**src/rtl/ram_arb_pkg.sv**
```systemverilog
// ---------------------------------------------------------------------------
// ram_arb_pkg
// Shared types and helpers for the two-port RAM arbiter.
//   - obi_req_t / obi_rsp_t : OBI-style request / response bundles at the
//     default 22-bit address / 32-bit data geometry of the wrapper RAM.
//   - PORT_IFETCH / PORT_DATA : port indices (0 = instruction fetch,
//     1 = data/LSU), used to index the one-hot grant vector.
//   - arb_grant() : pure arbitration decision, returns a one-hot grant.
// ---------------------------------------------------------------------------
package ram_arb_pkg;

  localparam int ARB_ADDR_WIDTH = 22;
  localparam int ARB_DATA_WIDTH = 32;

  localparam int PORT_IFETCH = 0;
  localparam int PORT_DATA   = 1;

  typedef struct packed {
    logic                          req;
    logic [ARB_ADDR_WIDTH-1:0]     addr;
    logic                          we;
    logic [ARB_DATA_WIDTH/8-1:0]   be;
    logic [ARB_DATA_WIDTH-1:0]     wdata;
  } obi_req_t;

  typedef struct packed {
    logic                      gnt;
    logic                      rvalid;
    logic [ARB_DATA_WIDTH-1:0] rdata;
  } obi_rsp_t;

  // One-hot grant: bit PORT_IFETCH / bit PORT_DATA.
  // On a conflict, round-robin hands the access to the port that did not
  // win last time; fixed priority always favours the data port.
  function automatic logic [1:0] arb_grant(input logic req0,
                                           input logic req1,
                                           input logic last_gnt,
                                           input logic fixed_prio);
    logic [1:0] g;
    g = 2'b00;
    if (req0 && req1) begin
      if (fixed_prio || !last_gnt) g = 2'b10;
      else                         g = 2'b01;
    end else if (req0) begin
      g = 2'b01;
    end else if (req1) begin
      g = 2'b10;
    end
    return g;
  endfunction

endpackage

```
**src/rtl/ram_port_arbiter_sat_counter.sv**
```systemverilog
// ---------------------------------------------------------------------------
// sat_counter
// Saturating up-counter used for the arbiter performance statistics.
// Sticks at all-ones instead of wrapping so a long run never reports a
// misleadingly small count.
//   clk_i    in   clock
//   rst_ni   in   async active-low reset, clears the count
//   inc_i    in   increment request for this cycle
//   count_o  out  current count (CNT_WIDTH bits)
// ---------------------------------------------------------------------------
module sat_counter #(
  parameter int CNT_WIDTH = 32
) (
  input  logic                 clk_i,
  input  logic                 rst_ni,
  input  logic                 inc_i,
  output logic [CNT_WIDTH-1:0] count_o
);

  localparam logic [CNT_WIDTH-1:0] CNT_MAX = {CNT_WIDTH{1'b1}};
  localparam logic [CNT_WIDTH-1:0] CNT_ONE = {{(CNT_WIDTH-1){1'b0}}, 1'b1};

  logic [CNT_WIDTH-1:0] r_count;

  always_ff @(posedge clk_i or negedge rst_ni) begin
    if (!rst_ni) begin
      r_count <= '0;
    end else if (inc_i && (r_count != CNT_MAX)) begin
      r_count <= r_count + CNT_ONE;
    end
  end

  assign count_o = r_count;

endmodule

```
**src/rtl/ram_port_arbiter.sv**
```systemverilog
// ---------------------------------------------------------------------------
// ram_port_arbiter
// Shares one single-port synchronous RAM (1-cycle read latency) between the
// core instruction-fetch port (m0) and the data/LSU port (m1).
//
// Handshake: a requester raises mN_req_i with stable addr/we/be/wdata and
// holds it until mN_gnt_o is seen high in the same cycle; a grant is an
// accepted transfer and is never revoked. Exactly one mN_rvalid_o pulse
// follows each grant one cycle later (reads and writes alike); rvalid has no
// ready and cannot be stalled, so back-to-back grants give back-to-back
// responses.
//
// Ports
//   clk_i, rst_ni               clock, async active-low reset
//   mN_req/addr/we/be/wdata_i   request from port N (N = 0 ifetch, 1 data)
//   mN_gnt_o                    request accepted this cycle
//   mN_rvalid_o, mN_rdata_o     response; rdata = 0 for writes / non-owner
//   ram_en/addr/we/be/wdata_o   RAM access (all zero when idle)
//   ram_rdata_i                 RAM read data, valid cycle after ram_en_o
//   gnt_cnt0_o, gnt_cnt1_o      saturating grant counts per port
//   conflict_cnt_o              saturating count of both-request cycles
// ---------------------------------------------------------------------------
module ram_port_arbiter
  import ram_arb_pkg::*;
#(
  parameter int ADDR_WIDTH = 22,
  parameter int DATA_WIDTH = 32,
  parameter int FIXED_PRIO = 0,
  parameter int CNT_WIDTH  = 32
) (
  input  logic                    clk_i,
  input  logic                    rst_ni,
  // port 0: instruction fetch
  input  logic                    m0_req_i,
  input  logic [ADDR_WIDTH-1:0]   m0_addr_i,
  input  logic                    m0_we_i,
  input  logic [DATA_WIDTH/8-1:0] m0_be_i,
  input  logic [DATA_WIDTH-1:0]   m0_wdata_i,
  output logic                    m0_gnt_o,
  output logic                    m0_rvalid_o,
  output logic [DATA_WIDTH-1:0]   m0_rdata_o,
  // port 1: data / LSU
  input  logic                    m1_req_i,
  input  logic [ADDR_WIDTH-1:0]   m1_addr_i,
  input  logic                    m1_we_i,
  input  logic [DATA_WIDTH/8-1:0] m1_be_i,
  input  logic [DATA_WIDTH-1:0]   m1_wdata_i,
  output logic                    m1_gnt_o,
  output logic                    m1_rvalid_o,
  output logic [DATA_WIDTH-1:0]   m1_rdata_o,
  // RAM side
  output logic                    ram_en_o,
  output logic [ADDR_WIDTH-1:0]   ram_addr_o,
  output logic                    ram_we_o,
  output logic [DATA_WIDTH/8-1:0] ram_be_o,
  output logic [DATA_WIDTH-1:0]   ram_wdata_o,
  input  logic [DATA_WIDTH-1:0]   ram_rdata_i,
  // performance counters
  output logic [CNT_WIDTH-1:0]    gnt_cnt0_o,
  output logic [CNT_WIDTH-1:0]    gnt_cnt1_o,
  output logic [CNT_WIDTH-1:0]    conflict_cnt_o
);

  localparam logic W_FIXED = (FIXED_PRIO != 0);

  // Arbitration state and response tracking
  logic       r_last_gnt;   // port that won the most recent grant
  logic       r_rsp_valid;  // a response is due this cycle
  logic       r_rsp_owner;  // port that owns the pending response
  logic       r_rsp_we;     // pending response belongs to a write

  logic [1:0] w_gnt;
  logic       w_any_gnt;
  logic       w_conflict;
  logic       w_win_we;

  assign w_gnt      = arb_grant(m0_req_i, m1_req_i, r_last_gnt, W_FIXED);
  assign w_any_gnt  = |w_gnt;
  assign w_conflict = m0_req_i & m1_req_i;
  assign w_win_we   = w_gnt[PORT_DATA] ? m1_we_i : m0_we_i;

  assign m0_gnt_o = w_gnt[PORT_IFETCH];
  assign m1_gnt_o = w_gnt[PORT_DATA];

  // RAM request mux: zero when idle so the RAM side never sees stale data.
  always_comb begin
    ram_en_o    = w_any_gnt;
    ram_addr_o  = '0;
    ram_we_o    = 1'b0;
    ram_be_o    = '0;
    ram_wdata_o = '0;
    if (w_gnt[PORT_DATA]) begin
      ram_addr_o  = m1_addr_i;
      ram_we_o    = m1_we_i;
      ram_be_o    = m1_be_i;
      ram_wdata_o = m1_wdata_i;
    end else if (w_gnt[PORT_IFETCH]) begin
      ram_addr_o  = m0_addr_i;
      ram_we_o    = m0_we_i;
      ram_be_o    = m0_be_i;
      ram_wdata_o = m0_wdata_i;
    end
  end

  // last_gnt resets to the data port so the first conflict goes to ifetch.
  always_ff @(posedge clk_i or negedge rst_ni) begin
    if (!rst_ni) begin
      r_last_gnt  <= 1'b1;
      r_rsp_valid <= 1'b0;
      r_rsp_owner <= 1'b0;
      r_rsp_we    <= 1'b0;
    end else begin
      r_rsp_valid <= w_any_gnt;
      if (w_any_gnt) begin
        r_last_gnt  <= w_gnt[PORT_DATA];
        r_rsp_owner <= w_gnt[PORT_DATA];
        r_rsp_we    <= w_win_we;
      end
    end
  end

  // Response routing: the pending response is independent of any grant
  // issued in the same cycle, which is what gives full pipeline overlap.
  assign m0_rvalid_o = r_rsp_valid & ~r_rsp_owner;
  assign m1_rvalid_o = r_rsp_valid &  r_rsp_owner;
  assign m0_rdata_o  = (m0_rvalid_o && !r_rsp_we) ? ram_rdata_i : '0;
  assign m1_rdata_o  = (m1_rvalid_o && !r_rsp_we) ? ram_rdata_i : '0;

  sat_counter #(.CNT_WIDTH(CNT_WIDTH)) u_gnt_cnt0 (
    .clk_i   (clk_i),
    .rst_ni  (rst_ni),
    .inc_i   (w_gnt[PORT_IFETCH]),
    .count_o (gnt_cnt0_o)
  );

  sat_counter #(.CNT_WIDTH(CNT_WIDTH)) u_gnt_cnt1 (
    .clk_i   (clk_i),
    .rst_ni  (rst_ni),
    .inc_i   (w_gnt[PORT_DATA]),
    .count_o (gnt_cnt1_o)
  );

  sat_counter #(.CNT_WIDTH(CNT_WIDTH)) u_conflict_cnt (
    .clk_i   (clk_i),
    .rst_ni  (rst_ni),
    .inc_i   (w_conflict),
    .count_o (conflict_cnt_o)
  );

endmodule
```
**config.mk**
```make
export PLATFORM = asap7
export DESIGN_NAME = ram_port_arbiter
export DESIGN_NICKNAME = d
export VERILOG_FILES = /design/src/rtl/ram_arb_pkg.sv /design/src/rtl/ram_port_arbiter_sat_counter.sv /design/src/rtl/ram_port_arbiter.sv
export SDC_FILE = /design/constraint.sdc
export NUM_CORES = 1
export LEC_CHECK = 0
export ABC_AREA = 1
export BUFFER_PORTS_ARGS = -buffer_cell BUFx2_ASAP7_75t_R
export CAP_MARGIN = 25
export CORE_ASPECT_RATIO = 1.5
export CORE_MARGIN = 0.5
export CORE_UTILIZATION = 30
export CORNER = BC
export DETAILED_ROUTE_END_ITERATION = 10
export GPL_ROUTABILITY_DRIVEN = 0
export GPL_TIMING_DRIVEN = 0
export SETUP_SLACK_MARGIN = 40.0
export SLEW_MARGIN = 20
export SYNTH_ARGS = -nofsm -noshare
export SYNTH_HDL_FRONTEND = slang
export SYNTH_SLANG_ARGS = --single-unit
```
**constraint.sdc**
```tcl
# times in ps, capacitances in fF
create_clock -name clk_i -period 390 [get_ports clk_i]
set_input_delay 78 -clock clk_i [delete_from_list [all_inputs] [get_ports clk_i]]
set_output_delay 78 -clock clk_i [all_outputs]
set_load 0.5 [all_outputs]
```
==> results.yml, run 1 <==
status:
  status: "finished, final reports clean"
synth:
  yosys.area_share.adder: 0
  synthesis.instances: 1078
  syn_area_um2: 130
  synth_comb_area_leader: "simple AND/OR/NAND/NOR gates"
  yosys.area_share.xor_xnor: 0.0763
  yosysTopAreaCell: "DFFASRHQNx1"
  synth_async_sr_flop_share: 1.00
  yosysUniqueCellTypes: 29
  synthTopCellsByArea: "DFFASRHQNx1, NOR2x1, NAND2x1"
  synth_seq_cells: 100
  synthDominantCellAreaShare: 0.292
  synth-simple-area-share: 0.426
  yosysSeqAreaShare: 0.292
  synth-compound-area-share: 0.122
  ys.flop_type: "DFFASRHQNx1"
  synth_warnings: 1
  syn_avg_cell_area_um2: 0.120
layout:
  fillers: 2270
  fin_util: 0.399
  drive_gt1_frac: 0.356
  multi_input_area_um2: 80.9
  seq_area_um2: 37.9
  layout.nets: 1721
  layout_commonest_cell: "BUFx2"
  final_cell_mix: "BUFx2, NOR2x1, NAND2x1, INVx1"
  area_growth_pct: 31.7
  diodes: 0
clocking:
  hold_buffers: 0
  htreeDepth: 3
  clkTransAtPathRegs_ps: 16
  clk_latency_ps: 45
  postCtsSetupRepairBufs: 0
  clock_sinks: 100
  cts_root_buffer: "BUFx8"
  cts_max_path_buffers: 2
  cts_tree: "done"
  cts_resized: 0
  numCtsBuffers: 9
worst_setup_path:
  path_max_fanout: 10
  r2r_start: "r_last_gnt"
  slowest_stage: "DFFASRHQNx1"
  cp_num_buf_inv: 3
  worstRegToRegCells: 6
  crit_family: "buffers and inverters"
  crit_cells: 5
  reg2reg_slack_ps: 154
  critPathKind: "flip-flop to primary output"
  endpoint_kind: "primary output"
  crit_path_cell_trace: "OAI21x1 > INVx2 > BUFx2 > AO32x1 > BUFx2"
  r2r_end: "u_gnt_cnt1.count_o[16]"
  cp.required_ps: 312
  path_common_cell: "BUFx2"
  critPathLaunchType: "flip-flop"
  slowest_delay_ps: 53
  worstSetupStartpoint: "r_last_gnt"
  crit_arrival_ps: 245
timing:
  rsz0062_at_grt: "false"
  clock.fmax_mhz: 3100
  finalMaxSlewViolations: 0
  hold_violations: 0
  relSlewSlack: 0.635
  tns_ps: 0
  period_share: 0.827
  layout_min_cycle_time_ps: 323
  holdWs_ps: 42.3
  setup_viol: 0
  clock_skew_ps: 3.90
  worstMarginPinSlew_ps: 117
detailed_routing:
  avgViaCountPerCell: 6.17
  drt_iter0_drc: 137
  wl_per_cell_um: 2.16
  via_count: 10900
  drt_first_pass_iters: 4
  postRouteAntennaNets: 0
  drc: 0
  wirelength_um: 3800
worst_hold_path:
  hold_path_class: "input port to asynchronous set/reset pin"
floorplan:
  die_y_um: 26.5
  core-area_um2: 429
  die_w_um: 18.0
  die_area_um2: 476
  ios: 378
  initial_core_util: 0.303
  rows: 94
global_route:
  grt_max_degree: 45
  track_usage: 0.0967
  grt-ovfl-total: 0
  grt_pass1_wl_um: 5700
  grt_pass1_vias: 10800
pwr:
  cellPowerDensity_mw_per_mm2: 8150
  p_sw_frac: 0.415
  intPower_uw: 816
  cellLeakagePower_nw: 89.6
  power.total_mw: 1.39
  combPwrFrac: 0.439
  vdd_drop_max_uv: 2320
  power_frac_seq: 0.338
  p_sw_uw: 578
  pwr-share-clk: 0.222
placement:
  dp_hpwl_um: 3260
  port_buffers: 377
flow_run:
  drv_cap: 0
[synth_stat cells (all sizes together) (19+ instances only)]
cell type,count
AND3,19
NOR3,22
OAI21,37
BUF,38
AND2,25
DFFASRHQN,100
AOI21,31
XOR2,61
NAND3,19
NAND2,201
NOR2,285
AO32,59
INV,169
[through the flow]
step / worst slack [ps] / std cells / instance area [um2]
2_1_floorplan: 133 / 1177 / 134
3_3_place_gp: 75.2 / 1742 / 167
5_1_grt: 56.3 / 1760 / 171
3_5_place_dp: 75.6 / 1744 / 168
4_1_cts: 65.3 / 1760 / 171
6_report: 67.3 / 1760 / 171
[registers in the layout (all words and copies together), names as in the netlist]
register	cells
u_conflict_cnt.count_o	32
r_last_gnt	1
u_gnt_cnt1.count_o	32
u_gnt_cnt0.count_o	32
r_rsp_valid	1
r_rsp_we	1
r_rsp_owner	1
[power by group through the flow]
stage | Sequential [mW] | Combinational, mW | Clock (mW)
3_5_place_dp | 0.481 | 0.614 | 0
3_3_place_gp | 0.480 | 0.609 | 0
2_1_floorplan | 0.468 | 0.409 | 0
6_report | 0.472 | 0.612 | 0.310
4_1_cts | 0.473 | 0.617 | 0.316
5_1_grt | 0.478 | 0.643 | 0.328
[routing by layer]
layer	GRT usage	vias up	wire length, um
M7	0	-	0
M4	0.0386	196	363
M6	0	2	0
M1	-	4212	-
M2	0.180	5758	1240
M3	0.219	694	2020
M5	0.0302	2	179
[cell families after synthesis]
logic type / after synthesis
and+or+nand+nor: 573
buffers and inverters: 207
AOI/OAI and AO/OA: 136
DFF: 100
xor gates and xnor gates: 61
other: 1
[layout make-up]
cell class | instances | area share
tap | 188 | 0.0321
multi-input combinational | 770 | 0.473
buffer | 38 | 0.0198
tie | 100 | 0.0256
sequential | 100 | 0.222
timing repair buffer | 379 | 0.165
clock inverter | 5 | 0.00682
inverter | 169 | 0.0440
clock buffer | 11 | 0.0119
[worst max path at each step]
stage / endpoint / slack [ps]
floorplan: ram_addr_o[13] / 133
global placement: ram_wdata_o[29] / 75
detailed placement: ram_wdata_o[29] / 76
CTS: ram_wdata_o[29] / 65
global route: ram_addr_o[13] / 56
finish: ram_addr_o[13] / 67
(Power assumes the default switching activity.)
==> inputs of run 2 (changes only) <==
clock period = 320 ps   (was 390 ps; I/O delays follow)
==> run 2 against run 1 <==
Power is 22% higher. Critical path depth stayed put. Via count hardly changed. Worst setup slack worse by 17 ps. Critical path type unchanged. Critical endpoint unchanged.
==> results.yml, run 2 (synthesis gave the netlist of run 1 again) <==
worst_setup_path:
  slowest_delay_ps: 54
  worstSetupStartpoint: "r_last_gnt"
  crit_arrival_ps: 206
  reg2reg_slack_ps: 86
  crit_end: "ram_addr_o[13]"
  critPathLaunchType: "flip-flop"
  slowest_stage: "DFFASRHQNx1"
  cp.required_ps: 256
  path_max_fanout: 10
  r2r_end: "u_gnt_cnt1.count_o[11]"
  r2r_start: "u_gnt_cnt1.count_o[10]"
  endpoint_kind: "primary output"
  cp_num_buf_inv: 3
  crit_family: "flip-flops"
  worstRegToRegCells: 7
  critPathKind: "flip-flop to primary output"
  crit_path_cell_trace: "OAI21x1 > INVx3 > BUFx3 > AO32x1 > BUFx2"
  crit_cells: 5
clocking:
  hold_buffers: 0
  numCtsBuffers: 9
  clkTransAtPathRegs_ps: 16
  cts_tree: "done"
  clk_latency_ps: 45
  cts_root_buffer: "BUFx8"
  clock_sinks: 100
  cts_max_path_buffers: 2
  htreeDepth: 3
timing:
  hold_violations: 0
  clock.fmax_mhz: 3700
  worstMarginPinSlew_ps: 114
  relSlewSlack: 0.643
  setup_viol: 0
  holdWs_ps: 28.7
  rsz0062_at_grt: "false"
  layout_min_cycle_time_ps: 270
  tns_ps: 0
  period_share: 0.844
  finalMaxSlewViolations: 0
  clock_skew_ps: 4.15
global_route:
  grt_pass1_wl_um: 5700
  grt-ovfl-total: 0
  grt_pass1_vias: 10800
  grt_max_degree: 45
  track_usage: 0.0969
floorplan:
  rows: 94
  die_y_um: 26.5
  ios: 378
  die_area_um2: 476
  die_w_um: 18.0
  initial_core_util: 0.303
  core-area_um2: 429
detailed_routing:
  wl_per_cell_um: 2.15
  drt_first_pass_iters: 4
  drc: 0
  wirelength_um: 3800
  wl_m2_um: 1230
  avgViaCountPerCell: 6.16
  via_count: 10900
  postRouteAntennaNets: 0
  drt_iter0_drc: 146
  m3_length_um: 2030
  wl_m4_um: 361
layout:
  fin_util: 0.400
  layout_commonest_cell: "BUFx2"
  drive_gt1_frac: 0.358
  final_cell_mix: "BUFx2, NOR2x1, NAND2x1, INVx1"
  layout.nets: 1725
  fillers: 2274
  area_growth_pct: 32.1
  diodes: 0
status:
  status: "finished, final reports clean"
pwr:
  cellPowerDensity_mw_per_mm2: 9930
  power.total_mw: 1.70
  cellLeakagePower_nw: 90.1
  vdd_drop_max_uv: 2610
placement:
  dp_hpwl_um: 3260
  port_buffers: 377
worst_hold_path:
  hold_path_class: "input port to asynchronous set/reset pin"
flow_run:
  drv_cap: 0
-- run 2: cell types whose count changed in the layout (fill, tap and decap cells not counted), sizes merged --
cell | before | now
BUF | 428 | 432
-- run 2: per-layer routing --
metal | GRT usage | part of all wire | vias up
M4 | 0.0386 | 0.095 | 192
M3 | 0.220 | 0.53 | 680
M7 | 0 | 0 | -
M1 | - | - | 4220
M5 | 0.0302 | 0.047 | 2
M6 | 0 | 0 | 2
M2 | 0.180 | 0.32 | 5775
-- run 2: layout make-up --
class | count | area (um2) | area share
Tap cell | 188 | 5.48 | 0.0320
Clock buffer | 11 | 2.04 | 0.0119
Buffer | 38 | 3.44 | 0.0201
Tie cell | 100 | 4.37 | 0.0255
Multi-Input combinational cell | 770 | 81.0 | 0.472
Inverter | 169 | 7.54 | 0.0440
Timing Repair Buffer | 383 | 28.5 | 0.166
Clock inverter | 5 | 1.17 | 0.00680
Sequential cell | 100 | 37.9 | 0.221
-- run 2: how the worst min path moves through the flow --
stage                          startpoint                      to  slack, ps
floorplan                          rst_ni              r_last_gnt         38
global placement    u_gnt_cnt0.count_o[2]   u_gnt_cnt0.count_o[2]         44
detailed placement  u_gnt_cnt1.count_o[2]   u_gnt_cnt1.count_o[2]         43
CTS                                rst_ni  u_gnt_cnt0.count_o[13]         30
global route                       rst_ni  u_gnt_cnt0.count_o[13]         26
finish                             rst_ni  u_gnt_cnt0.count_o[13]         29
-- run 2: timing repair --
item                       in CTS  in global routing
gates resized for setup         3                  3
setup buffers                   2                  2
setup endpoints to repair      60                 16
pin swaps                       2                  1
hold endpoints to repair        0                  0
-- run 2: per-stage QoR --
step | cells | cell area, um2 | worst slack (ps)
5_1_grt | 1764 | 171 | 40.4
2_1_floorplan | 1177 | 134 | 91.1
3_3_place_gp | 1742 | 167 | 33.2
3_5_place_dp | 1744 | 168 | 33.6
6_report | 1764 | 171 | 49.9
4_1_cts | 1762 | 171 | 38.6
-- run 2: power by group --
part / switching [mW] / internal [mW]
clock network: 0.193 / 0.185
logic: 0.390 / 0.361
registers: 0.122 / 0.453
-- run 2: worst reg2reg max path: stages (launching register included) --
cell         delay, ps
DFFASRHQNx1         60
NOR2x2              18
NAND2x1             23
NOR2x1              20
NAND2x1             18
NOR2x1              37
NOR2x1              17
XOR2x2              27
